<file path="src/rtl/io_cfg_pkg.sv">
// io_cfg_pkg: register map, status bit positions and FSM states for the I/O cell config controller
package io_cfg_pkg;
  localparam logic [7:0] SHADOW_BASE = 8'h00;
  localparam logic [7:0] ACTIVE_BASE = 8'h40;
  localparam logic [7:0] COMMIT_OFS  = 8'h80;
  localparam logic [7:0] STATUS_OFS  = 8'h84;
  localparam int STAT_BUSY = 0;
  localparam int STAT_PEND = 1;
  typedef enum logic {IDLE, APPLY} cfg_state_e;
endpackage

</file>
<file path="src/rtl/io_cfg_apb_if.sv">
// io_cfg_apb_if: APB decode, ready/error generation, shadow-write stall and read mux
module io_cfg_apb_if
  import io_cfg_pkg::*;
#(
  parameter int CONF_WIDTH = 5,
  parameter int NUM_CELLS  = 10
) (
  input  logic                  psel,
  input  logic                  penable,
  input  logic                  pwrite,
  input  logic [7:0]            paddr,
  input  logic [31:0]           pwdata,
  output logic [31:0]           prdata,
  output logic                  pready,
  output logic                  pslverr,
  input  logic                  busy,
  input  logic                  pending,
  input  logic [CONF_WIDTH-1:0] shadow_rd,
  input  logic [CONF_WIDTH-1:0] active_rd,
  output logic [3:0]            reg_idx,
  output logic [CONF_WIDTH-1:0] wdata,
  output logic                  shadow_we,
  output logic                  commit_we
);
  logic access, in_range, sh_hit, ac_hit, cm_hit, st_hit, ok, stall, unused_bits;
  logic [31:0] status, rd_word;
  assign access   = psel & penable;
  assign reg_idx  = paddr[5:2];
  assign wdata    = pwdata[CONF_WIDTH-1:0];
  assign in_range = {1'b0, reg_idx} < 5'(NUM_CELLS);
  assign sh_hit   = paddr[7:6] == SHADOW_BASE[7:6] && in_range;
  assign ac_hit   = paddr[7:6] == ACTIVE_BASE[7:6] && in_range && !pwrite;
  assign cm_hit   = paddr[7:2] == COMMIT_OFS[7:2];
  assign st_hit   = paddr[7:2] == STATUS_OFS[7:2] && !pwrite;
  assign ok       = sh_hit | ac_hit | cm_hit | st_hit;
  // shadow writes wait out an in-flight commit so active never copies a half-updated shadow
  assign stall     = sh_hit & pwrite & busy;
  assign pready    = access & !stall;
  assign pslverr   = access & !ok;
  assign shadow_we = pready & sh_hit & pwrite;
  assign commit_we = pready & cm_hit & pwrite & pwdata[0];
  assign status    = (32'(busy) << STAT_BUSY) | (32'(pending) << STAT_PEND);
  assign rd_word   = sh_hit ? 32'(shadow_rd) : ac_hit ? 32'(active_rd) : st_hit ? status : '0;
  assign prdata    = (pready & !pwrite) ? rd_word : '0;
  assign unused_bits = ^{pwdata[31:CONF_WIDTH], paddr[1:0]};
endmodule

</file>
<file path="src/rtl/io_cell_cfg_ctrl.sv">
// io_cell_cfg_ctrl: shadow/active I/O cell config registers with a staggered one-cell-at-a-time commit
module io_cell_cfg_ctrl
  import io_cfg_pkg::*;
#(
  parameter int CONF_WIDTH = 5,
  parameter int NUM_CELLS  = 10,
  parameter int STAGGER    = 2,
  parameter logic [NUM_CELLS*CONF_WIDTH-1:0] RESET_CFG = '0
) (
  input  logic                            clk_internal,
  input  logic                            reset_internal,
  input  logic                            psel,
  input  logic                            penable,
  input  logic                            pwrite,
  input  logic [7:0]                      paddr,
  input  logic [31:0]                     pwdata,
  output logic [31:0]                     prdata,
  output logic                            pready,
  output logic                            pslverr,
  output logic [NUM_CELLS*CONF_WIDTH-1:0] cell_cfg,
  output logic                            cfg_busy,
  output logic                            cfg_done
);
  localparam int GW = $clog2(STAGGER + 1);
  typedef logic [CONF_WIDTH-1:0] cell_t;
  cfg_state_e state_q, state_d;
  logic [3:0] idx_q, idx_d, reg_idx;
  logic [GW-1:0] gap_q, gap_d;
  logic recommit_q, recommit_d, done_q, done_d;
  cell_t shadow_q [NUM_CELLS];
  cell_t shadow_d [NUM_CELLS];
  cell_t active_q [NUM_CELLS];
  cell_t active_d [NUM_CELLS];
  cell_t wdata, shadow_rd, active_rd;
  logic shadow_we, commit_we, in_range, pending;
  logic [NUM_CELLS*CONF_WIDTH-1:0] shadow_flat;

  io_cfg_apb_if #(.CONF_WIDTH(CONF_WIDTH), .NUM_CELLS(NUM_CELLS)) u_apb (
    .psel(psel), .penable(penable), .pwrite(pwrite), .paddr(paddr), .pwdata(pwdata),
    .prdata(prdata), .pready(pready), .pslverr(pslverr),
    .busy(cfg_busy), .pending(pending), .shadow_rd(shadow_rd), .active_rd(active_rd),
    .reg_idx(reg_idx), .wdata(wdata), .shadow_we(shadow_we), .commit_we(commit_we)
  );

  assign in_range  = {1'b0, reg_idx} < 5'(NUM_CELLS);
  assign shadow_rd = in_range ? shadow_q[reg_idx] : '0;
  assign active_rd = in_range ? active_q[reg_idx] : '0;
  assign cfg_busy  = state_q == APPLY;
  assign cfg_done  = done_q;
  assign pending   = shadow_flat != cell_cfg;

  for (genvar i = 0; i < NUM_CELLS; i++) begin : g_flat
    assign cell_cfg[i*CONF_WIDTH +: CONF_WIDTH]    = active_q[i];
    assign shadow_flat[i*CONF_WIDTH +: CONF_WIDTH] = shadow_q[i];
  end

  always_comb begin
    state_d    = state_q;
    idx_d      = idx_q;
    gap_d      = gap_q;
    recommit_d = recommit_q;
    done_d     = 1'b0;
    shadow_d   = shadow_q;
    active_d   = active_q;
    if (shadow_we) shadow_d[reg_idx] = wdata;
    if (state_q == IDLE) begin
      if (commit_we) begin
        state_d = APPLY;
        idx_d   = '0;
        gap_d   = '0;
      end
    end else begin
      recommit_d = recommit_q | commit_we;
      if (gap_q != '0) gap_d = gap_q - 1'b1;
      else begin
        active_d[idx_q] = shadow_q[idx_q];
        gap_d = GW'(STAGGER - 1);
        if (idx_q == 4'(NUM_CELLS - 1)) begin
          // a commit that arrived during this pass replays the whole frame instead of finishing
          idx_d      = '0;
          recommit_d = 1'b0;
          state_d    = (recommit_q | commit_we) ? APPLY : IDLE;
          done_d     = !(recommit_q | commit_we);
        end else idx_d = idx_q + 4'd1;
      end
    end
  end

  always_ff @(posedge clk_internal) begin
    if (!reset_internal) begin
      state_q    <= IDLE;
      idx_q      <= '0;
      gap_q      <= '0;
      recommit_q <= 1'b0;
      done_q     <= 1'b0;
      for (int i = 0; i < NUM_CELLS; i++) begin
        shadow_q[i] <= RESET_CFG[i*CONF_WIDTH +: CONF_WIDTH];
        active_q[i] <= RESET_CFG[i*CONF_WIDTH +: CONF_WIDTH];
      end
    end else begin
      state_q    <= state_d;
      idx_q      <= idx_d;
      gap_q      <= gap_d;
      recommit_q <= recommit_d;
      done_q     <= done_d;
      shadow_q   <= shadow_d;
      active_q   <= active_d;
    end
  end
endmodule

</file>
<file path="config.mk">
export PLATFORM = asap7
export DESIGN_NAME = io_cell_cfg_ctrl
export DESIGN_NICKNAME = d
export VERILOG_FILES = /design/src/rtl/io_cfg_pkg.sv /design/src/rtl/io_cfg_apb_if.sv /design/src/rtl/io_cell_cfg_ctrl.sv
export SDC_FILE = /design/constraint.sdc
export NUM_CORES = 1
export LEC_CHECK = 0
export BUFFER_PORTS_ARGS = -buffer_cell BUFx2_ASAP7_75t_R
export CAP_MARGIN = 10
export CORE_MARGIN = 1
export CORE_UTILIZATION = 36
export CORNER = BC
export CTS_CLUSTER_SIZE = 40
export DETAILED_ROUTE_END_ITERATION = 6
export HOLD_SLACK_MARGIN = 15.0
export PLACE_DENSITY = 0.64
export SLEW_MARGIN = 30
export SYNTH_ARGS = -nofsm -noshare
export SYNTH_HDL_FRONTEND = slang
export SYNTH_HIERARCHICAL = 1
export SYNTH_MINIMUM_KEEP_SIZE = 0
export SYNTH_SLANG_ARGS = --single-unit
</file>
<file path="constraint.sdc">
# times in ps, capacitances in fF
create_clock -name clk_internal -period 600 [get_ports clk_internal]
set_input_delay 30 -clock clk_internal [delete_from_list [all_inputs] [get_ports clk_internal]]
set_output_delay 30 -clock clk_internal [all_outputs]
set_load 1 [all_outputs]
</file>
# Word level (Yosys, flattened, before mapping)
# Index checks and enable logic that the tools add are counted.
# totals
out_inout_bits,86
reg_bits,109
in_bits,45
# op_classes
add_sub_neg,2
bitwise,22
magnitude_cmp,5
mux,35
reduce_logical,16
eq_ne,6
# op_table
operator,n
$mux W32,4
$bwmux W50,2
$bmux W5 S4,3
$mux W5,10
$ne A50 B50 Y1,1
$demux W5 S4,2
$mux W4,4
$eq A6 B6 Y1 const B,2
$and A1 B1 Y1,11
$ge A5 B5 Y1 const B,2
$lt A5 B1 Y1 const B,2
$not A4 Y5,2
$mux W1,7
$logic_and A1 B1 Y1,6
$mux W2,3
$add A4 B1 Y4 const B,1
$eq A4 B4 Y1 const B,1
$logic_not A1 Y1,4
$lt A4 B4 Y1 const B,1
$not A1 Y1,4
$or A1 B1 Y1,4
$reduce_and A2 Y1,2
$reduce_bool A2 Y1,2
$reduce_or A4 Y1,1
other kinds (5),5

# Longest topological paths before layout
# Gate-level depths: netlist of run 1.
# logic_depth
ltp_word,14
depth_mapped,12

# Modules after synthesis
# Netlist of run 1, hierarchy kept.
# by_module_without_submodules
module,seq_area_each_um2,cells_per_inst,n_inst,area_per_inst_um2
io_cell_cfg_ctrl,31.784,783,1,96.009
io_cfg_apb_if,0.000,75,1,6.517

# Worst setup path before layout of run 1
# No wires, ideal clock.
# synth_timing
path_kind,in2out
start,input port paddr[2]
end,output port prdata[0]
cell_stages,11
arrival_ps,233.2
path_buffers,4
path_slack_ps,336.8
path_cell_list,BUFx2 > BUFx2 > BUFx2 > BUFx2 > OA211x2 > OR3x1 > NAND2x1 > OAI22x1 > OR4x2 > AO21x1 > AND4x1
# synth_via
elab_chain_len,8
word_cells_on_any_way,24
classes_between,order compare (1); eq/ne (1); mux (12); bitwise (5); reduce/logical (5)
# synth_lines
element,line,rtl
start: declaration,io_cell_cfg_ctrl.sv:15,"input logic [7:0] paddr,"
$not A4 Y5 (implied by the code),io_cell_cfg_ctrl.sv:47,assign active_rd = in_range ? active_q[reg_idx] : '0;
$bmux W5 S4,io_cell_cfg_ctrl.sv:47,
$mux W5 (implied by the code) (2 in series),io_cell_cfg_ctrl.sv:47,
$mux W5 (*),io_cell_cfg_ctrl.sv:47,
net active_rd[0],io_cell_cfg_ctrl.sv:34,"cell_t wdata, shadow_rd, active_rd;"
$mux W32 (*) (2 in series),io_cfg_apb_if.sv:43,assign rd_word = sh_hit ? 32'(shadow_rd) : ac_hit ? 32'(active_rd) : st_hit ? status : '0;
$mux W32 (*),io_cfg_apb_if.sv:44,assign prdata = (pready & !pwrite) ? rd_word : '0;
end: declaration,io_cell_cfg_ctrl.sv:17,"output logic [31:0] prdata,"
# The timed path passes the listed nets; every way through them passes the cells marked *. The select of a mux whose other input is x is not followed.

# Worst setup path after layout of run 1
# layout_timing
start,input port paddr[3]
end,output port prdata[0]
# Same word-level chain as after synthesis.

==> impl_metrics.toml, run 1 <==
[timing]
post-route-min-period_ps = 379
max_freq_ghz = 2.64
rsz0062_at_grt = "false"
final_hold_viol_count = 0
setup_slack_ps = 221
tightest_slew_ps = 239
maxSlewViolCount = 0
maxSlewHeadroom = 0.253
min_period_over_period = 0.632
report.final.setup_viol = 0
finalSetupTns_ps = 0
fin_skew_ps = 5.63

[min_path]
hold_class = "in -> reg"
hold_path_depth = 4
worstHoldStart = "reset_internal"
hold_end = "cell_cfg[47]"

[layout]
final_cells = 1005
nets = 921
fill_cells = 1450
antenna_cells = 0
drive_gt1_frac = 0.337
area_delta_synth_final_pct = 5.45

[cts]
cts_buffer_depth = 2
cts-root-buf = "BUFx4"
ctsResizeCount = 0
cts.clk_slew.worst_paths_ps = 28
cts.htree.levels = 3
clk_latency_ps = 53
numCtsBuffers = 9
cts_tree = "done"
numClockSinks = 109

[floorplan]
pin_count = 131
dieArea_sq_um = 356
die_h_um = 18.9
die_w_um = 18.9
rows = 62
start_util = 0.364
core-area_sq_um = 282

[setup_path]
critPathLaunchType = "input port"
reg2reg_to = "cell_cfg[2]"
rr_worst_depth = 5
crit_buf_inv = 3
critPathSlowestCell = "INVx1"
end_kind = "primary output"
crit_family = "buffers and inverters"
crit_required_ps = 570
r2r_start = "idx_q[0]"
max_stage_delay_ps = 71
arrival_ps = 349
r2r_slack_ps = 275
cp.depth = 10
crit_top_cell = "BUFx2"
critPathMaxFanout = 37
criticalPathCategory = "in -> out"
cp_cell_sequence = "BUFx2 -> INVx1 -> OA211x2 -> OR3x1 -> NAND2x1 -> OAI22x1 -> OR4x2 -> AO21x1 -> AND4x1 -> BUFx2"

[logic_synthesis]
yosysMostFrequentCell = "NAND2x1"
synth_cell_types = 35
ys_seq_elements = 109
synthArstFlopShare = 0
ys.flop_type = "DFFHQNx1"
synthTopCellsByCount = "NAND2x1 (133), OA211x2 (117), DFFHQNx1 (109)"
synth_top_cell_area_share = 0.310
synth_largest_area_cell = "DFFHQNx1"
ys_warn_count = 33
yosys-top-cells-area = "DFFHQNx1 (31%), OA211x2 (13%), NAND2x1 (11%)"
postSynthAreaPerCell_sq_um = 0.119
yosysSeqAreaShare = 0.310
syn_inst = 858
syn_area_sq_um = 103

[power_and_ir_drop]
pwr-share-seq = 0.568
powerDensity_nw_per_um2 = 4440
power.share.switching = 0.296
p_sw_mw = 0.142
pwr-share-comb = 0.100
power_mw = 0.480
power.leakage_nw = 71.4
intPower_mw = 0.338
pwr-share-clk = 0.333
vdd_ir_drop_max_uv = 1480

[placement]
gp_congestion = 0.607
pre_cts_slack_ps = 235
placedCellCount = 982
detailed_place_hpwl_um = 2090
io_buffers = 74

[route]
wl_um = 2840
vias = 8227
drc_errors = 0
drt_iter0_markers = 306
detail_route.first_pass.iterations = 4
drtAntennaViolNets = 0
drt-vias-per-instance = 8.19
wl_per_cell_um = 2.83

[run_status]
status = "complete, no violations"

[grt]
grt_max_degree = 96
grt_use_total = 0.0937
first_global_vias = 6912
grt_first_pass_wirelength_um = 4130
grt.overflow.total = 0

[job]
maxCapViolCount = 0
-- cells in the final DEF (no fill, tap or decap), types with 4 or more instances in the layout --
cell and count:
AND2x2 11, AND3x1 13, AND4x1 12, AND5x1 5, AO21x1 29, AO22x1 7, AO32x1 23, AOI211x1 6
BUFx2 81, BUFx3 4, BUFx4 9, DFFHQNx1 109, INVx1 92, NAND2x1 133, NOR2x1 15, OA211x2 117
OA21x2 21, OAI21x1 5, OAI22x1 20, OR3x1 50, OR4x1 26, OR5x1 7, TIELOx1 27, XOR2x2 35
-- how the worst max path moves through the flow --
stage	startpoint	endpoint	slack [ps]
after floorplan	paddr[2]	prdata[0]	337
final	paddr[3]	prdata[0]	221
after global routing	paddr[3]	prdata[0]	211
after global placement	paddr[3]	prdata[0]	236
after detailed placement	paddr[3]	prdata[0]	235
after CTS	paddr[3]	prdata[0]	235
-- power groups by stage --
stage | combinational [mW] | sequential, mW | clock [mW]
3_5_place_dp | 0.0458 | 0.284 | 0
3_3_place_gp | 0.0458 | 0.284 | 0
5_1_grt | 0.0496 | 0.273 | 0.167
6_report | 0.0478 | 0.273 | 0.160
4_1_cts | 0.0469 | 0.272 | 0.160
2_1_floorplan | 0.0445 | 0.284 | 0
-- cell type report --
type                       instances  area (sq um)  area share
multi-input combinational        549          58.8       0.544
sequential                       109          31.8       0.294
timing repair buffer              85          6.25      0.0579
inverter                          95          4.20      0.0388
tap                              124          3.62      0.0334
clock inverter                     7          1.39      0.0128
tie                               27          1.18      0.0109
clock buffer                       9         0.919     0.00850
-- sequential cells by signal (all words and copies together) (netlist names) --
signal,flops
gap_q,2
cfg_busy,1
cfg_done,1
recommit_q,1
cell_cfg,50
idx_q,4
shadow_flat,50
-- worst reg2reg max path: cells and delay by family, from the launching register on --
family                 cells  stage delay [ps]
AOI/OAI and AO/OA          4              143
DFF                        1               93
buffers and inverters      1               89
-- timing repair --
action | 4_1_cts | 5_1_grt
setup buffers | 0 | 0
hold buffers | 7 | 0
hold endpoints to repair | 52 | 0
-- per-layer routing --
layer / vias to the layer above / global-route usage / wire length (um)
M1: 3006 / - / -
M2: 4541 / 0.242 / 1170
M3: 624 / 0.174 / 1280
M4: 56 / 0.0238 / 342
M5: 0 / 0.0168 / 44
M6: 0 / 0 / 0
M7: - / 0 / 0
-- stage by stage --
stage               cell area (sq um)  hold WS [ps]  utilization
finish                            108          18.2        0.383
global route                      108          18.4        0.383
CTS                               108          17.3        0.383
detailed placement                105          39.8        0.373
global placement                  105          39.8        0.373
floorplan                         104          36.7            -
-- logic make-up (layout without fill, tap and decap cells) --
| group | after synthesis | in the layout | share of synthesized area |
|---|---|---|---|
| XOR/XNOR | 36 | 36 | 0.0563 |
| AO/OA/AOI/OAI | 233 | 233 | 0.266 |
| other | 1 | 27 | 0.000427 |
| buffers and inverters | 199 | 196 | 0.116 |
| flip-flops | 109 | 109 | 0.310 |
| AND/OR/NAND/NOR | 280 | 280 | 0.251 |
Power figures use the tool's default switching activity.
==> run 2: changes to the inputs <==
Clock period 600 ps to 372 ps, I/O delays scaled along.
==> run 2 against run 1 <==
Net effect:
- die area unchanged
- sequential share of layout area decreased by 0.18 points
- final cell count grew 1.1%
- sequential cell count is the same
- global-route usage rose by 0.21 points
- largest cell class unchanged
- highest routed layer unchanged
==> impl_metrics.toml, run 2 (synthesis results as in run 1) <==
[timing]
report.final.setup_viol = 0
final_hold_viol_count = 0
fin_skew_ps = 5.34
post-route-min-period_ps = 332
tightest_slew_ps = 203
maxSlewViolCount = 0
min_period_over_period = 0.893
maxSlewHeadroom = 0.365
rsz0062_at_grt = "false"
max_freq_ghz = 3.01
setup_slack_ps = 39.8
finalSetupTns_ps = 0

[layout]
final_common_cell = "NAND2x1"
drive_gt1_frac = 0.345
nets = 932
fill_cells = 1450
antenna_cells = 0
mostFrequentLayoutCells = "NAND2x1 (133), OA211x2 (117), DFFHQNx1 (109)"
area_delta_synth_final_pct = 6.09

[grt]
first_global_vias = 7063
grt_max_degree = 70
grt.overflow.total = 0
grt_use_total = 0.0958
grt_first_pass_wirelength_um = 4220

[power_and_ir_drop]
vdd_ir_drop_max_uv = 1620
power.leakage_nw = 72.3
powerDensity_nw_per_um2 = 7170

[placement]
pre_cts_slack_ps = 88.0
gp_congestion = 0.632
io_buffers = 74
detailed_place_hpwl_um = 2140

[floorplan]
start_util = 0.364
core-area_sq_um = 282
dieArea_sq_um = 356
pin_count = 131
die_h_um = 18.9
rows = 62
die_w_um = 18.9

[cts]
cts.clk_slew.worst_paths_ps = 27
numCtsBuffers = 9
numClockSinks = 109
cts.htree.levels = 3
cts_tree = "done"
cts_buffer_depth = 2
cts-root-buf = "BUFx4"
holdBufCountCts = 10
ctsResizeCount = 0
postCtsSetupBuffers = 0
clk_latency_ps = 53

[route]
drt-vias-per-instance = 8.29
detail_route.first_pass.iterations = 4
drc_errors = 0
vias = 8420
wl_um = 2910
drtAntennaViolNets = 0
drt_iter0_markers = 343
wl_per_cell_um = 2.87

[setup_path]
criticalPathCategory = "reg -> out"
cp_cell_sequence = "XOR2x2 -> OR4x1 -> OR5x1 -> OR4x1 -> OR5x1 -> AND4x1 -> OA21x2 -> BUFx2"
critPathMaxFanout = 4
end_kind = "primary output"
critPathSlowestCell = "DFFHQNx1"
crit_required_ps = 353
arrival_ps = 314
max_stage_delay_ps = 55
critPathLaunchType = "register"

[run_status]
status = "complete, no violations"

[job]
maxCapViolCount = 0

[min_path]
hold_class = "in -> reg"
[run 2: critical path, delay by kind of cell, from the launching register on]
kind                   cells  cell delay, ps
buffers and inverters      1              13
AND/OR/NAND/NOR            5             144
AO/OA/AOI/OAI              1              16
XOR/XNOR                   1              30
flip-flops                 1              55
[run 2: cell type report]
class | instances | area (sq um) | area share
Clock buffer | 11 | 1.15 | 0.0106
Clock inverter | 5 | 0.787 | 0.00724
Inverter | 95 | 4.20 | 0.0386
Multi-Input combinational cell | 549 | 58.8 | 0.540
Sequential cell | 109 | 31.8 | 0.292
Tap cell | 124 | 3.62 | 0.0332
Tie cell | 27 | 1.18 | 0.0109
Timing Repair Buffer | 96 | 7.28 | 0.0669
[run 2: path summary, 6_finish.rpt]
check	start	to	slack, ps	depth (start not counted)
max	shadow_flat[11]	prdata[1]	40	8
min	pwdata[1]	shadow_flat[11]	22	4
max reg2reg	cfg_busy	shadow_flat[18]	89	9
min reg2reg	recommit_q	cfg_done	41	1
[run 2: stage by stage]
stage / util / std cells / instance area, sq um / power [mW] / hold slack (ps)
after floorplan: - / 884 / 104 / 0.529 / 36.7
after global placement: 0.376 / 989 / 106 / 0.533 / 39.8
after detailed placement: 0.376 / 989 / 106 / 0.533 / 40.3
after CTS: 0.385 / 1015 / 109 / 0.776 / 16.7
after global routing: 0.386 / 1016 / 109 / 0.793 / 21.7
final: 0.386 / 1016 / 109 / 0.780 / 22.0
[run 2: routing by layer]
metal	routed length, um	global-route usage
M7	0	0
M6	0	0
M5	64	0.0187
M4	354	0.0259
M3	1300	0.177
M2	1190	0.245
[run 2: report_power, final]
part | switching, mW | total [mW] | internal, mW
sequential | 0.000571 | 0.439 | 0.439
combinational | 0.0502 | 0.0798 | 0.0296
clock | 0.175 | 0.261 | 0.0858
total | 0.226 | 0.780 | 0.554
==> run 3: changes to the inputs <==
Clock period 372 ps to 390 ps, I/O delays scaled along.
==> run 3 against run 2 <==
Net effect:
- sequential power shrank 4.6%
- clock skew grew 0.69 ps
- combinational power shrank 4.6%
- cell area grew 0.75%
- sequential share of layout area shrank 0.22 points
- setup slack gained 17 ps
- count of clock-buffer cells in the layout grew 1
- non-clock buffer count is the same
- highest routed layer unchanged
- critical endpoint unchanged
- global-route usage is essentially flat
- worst hold slack lost 4.8 ps
- routed wire length shrank 0.24%
==> impl_metrics.toml, run 3 (synthesis results as in run 1) <==
[layout]
fill_cells = 1458
drive_gt1_frac = 0.345
area_delta_synth_final_pct = 6.88
mostFrequentLayoutCells = "NAND2x1 (133), OA211x2 (117), DFFHQNx1 (109)"
final_common_cell = "NAND2x1"
antenna_cells = 0
nets = 932

[route]
wl_um = 2910
drt-vias-per-instance = 8.15
detail_route.first_pass.iterations = 4
vias = 8279
wl_per_cell_um = 2.86
drtAntennaViolNets = 0
drc_errors = 0
drt_iter0_markers = 328

[timing]
maxSlewViolCount = 0
post-route-min-period_ps = 333
fin_skew_ps = 6.03
max_freq_ghz = 3.00
min_period_over_period = 0.854
maxSlewHeadroom = 0.429
report.final.setup_viol = 0
finalSetupTns_ps = 0
final_hold_viol_count = 0
rsz0062_at_grt = "false"
tightest_slew_ps = 183

[cts]
ctsResizeCount = 0
postCtsSetupBuffers = 0
numClockSinks = 109
cts_tree = "done"
numCtsBuffers = 9
cts.clk_slew.worst_paths_ps = 25
cts-root-buf = "BUFx4"
cts.htree.levels = 3
cts_buffer_depth = 2
clk_latency_ps = 54

[power_and_ir_drop]
power_mw = 0.793
powerDensity_nw_per_um2 = 7240
vdd_ir_drop_max_uv = 1740
power.leakage_nw = 72.8

[setup_path]
arrival_ps = 313
reg2reg_to = "shadow_flat[1]"
rr_worst_depth = 9
end_kind = "primary output"
r2r_start = "cfg_busy"
cp_cell_sequence = "XOR2x2 -> OR4x1 -> OR5x1 -> OR4x1 -> OR5x1 -> AND4x1 -> OA21x2 -> BUFx2"
crit_required_ps = 371
endpoint = "prdata[1]"
max_stage_delay_ps = 55
critPathSlowestCell = "DFFHQNx1"
critPathLaunchType = "register"
criticalPathCategory = "reg -> out"
r2r_slack_ps = 102
startpoint = "shadow_flat[11]"
critPathMaxFanout = 4

[placement]
detailed_place_hpwl_um = 2140
io_buffers = 74
gp_congestion = 0.622

[floorplan]
start_util = 0.364
core-area_sq_um = 282
dieArea_sq_um = 356
die_h_um = 18.9
die_w_um = 18.9
pin_count = 131
rows = 62

[grt]
grt_max_degree = 64
grt_use_total = 0.0962
grt.overflow.total = 0
first_global_vias = 6895
grt_first_pass_wirelength_um = 4240

[run_status]
status = "complete, no violations"

[min_path]
hold_class = "in -> reg"
hold_path_depth = 4

[job]
maxCapViolCount = 0
[run 3: changes by cell type in the layout (fill, tap and decap cells not counted), sizes merged]
cell	delta
CKINVDC	+2
BUF	+1
INV	-3
[run 3: layout make-up]
| class | count | area, sq um | area share |
|---|---|---|---|
| flip-flops and latches | 109 | 31.8 | 0.290 |
| inverters | 95 | 4.20 | 0.0383 |
| repair buffers | 96 | 7.14 | 0.0652 |
| multi-input cells | 549 | 58.8 | 0.536 |
| clock inverters | 4 | 1.06 | 0.00971 |
| tie cells | 27 | 1.18 | 0.0108 |
| clock buffers | 12 | 1.82 | 0.0166 |
| well taps | 124 | 3.62 | 0.0330 |
[run 3: repair_timing]
item / 4_1_cts / 5_1_grt
hold buffers: 11 / 1
setup endpoints to repair: 0 / 0
endpoints found under the hold margin: 51 / 1
[run 3: worst min-delay path by stage]
stage,from,end,slack [ps]
6_report,pwdata[1],shadow_flat[6],17
2_1_floorplan,cell_cfg[47],cell_cfg[47],37
3_3_place_gp,recommit_q,cfg_done,40
5_1_grt,pwdata[1],shadow_flat[1],17
3_5_place_dp,cell_cfg[47],cell_cfg[47],40
4_1_cts,pwdata[0],shadow_flat[30],15
[run 3: worst max-delay path: cells and delay by family (launching register included)]
family | cells | cell delay (ps)
buffers and inverters | 1 | 13
DFF | 1 | 55
and+or+nand+nor | 5 | 144
AOI/OAI and AO/OA | 1 | 16
xor gates and xnor gates | 1 | 31
[run 3: routing by layer]
metal	vias to the layer above	wire length, um	global-route usage
M5	0	49	0.0155
M3	682	1320	0.179
M1	3028	-	-
M4	65	346	0.0265
M2	4504	1190	0.248
M6	0	0	0
M7	-	0	0
[run 3: report_power, final]
part           switching (mW)  leakage (nW)  internal, mW
Clock                   0.162          1.99         0.135
Sequential           0.000540          18.0         0.419
Combinational          0.0484          52.8        0.0277
[run 3: per-stage QoR]
| step | std cells | utilization | hold slack (ps) | worst slack [ps] | area, sq um |
|---|---|---|---|---|---|
| 6_report | 1016 | 0.389 | 17.2 | 57.0 | 110 |
| 3_5_place_dp | 988 | 0.375 | 39.9 | 94.5 | 106 |
| 2_1_floorplan | 884 | - | 36.7 | 136 | 104 |
| 4_1_cts | 1015 | 0.388 | 15.3 | 59.6 | 110 |
| 3_3_place_gp | 988 | 0.375 | 39.8 | 93.7 | 106 |
| 5_1_grt | 1016 | 0.389 | 16.6 | 51.2 | 110 |
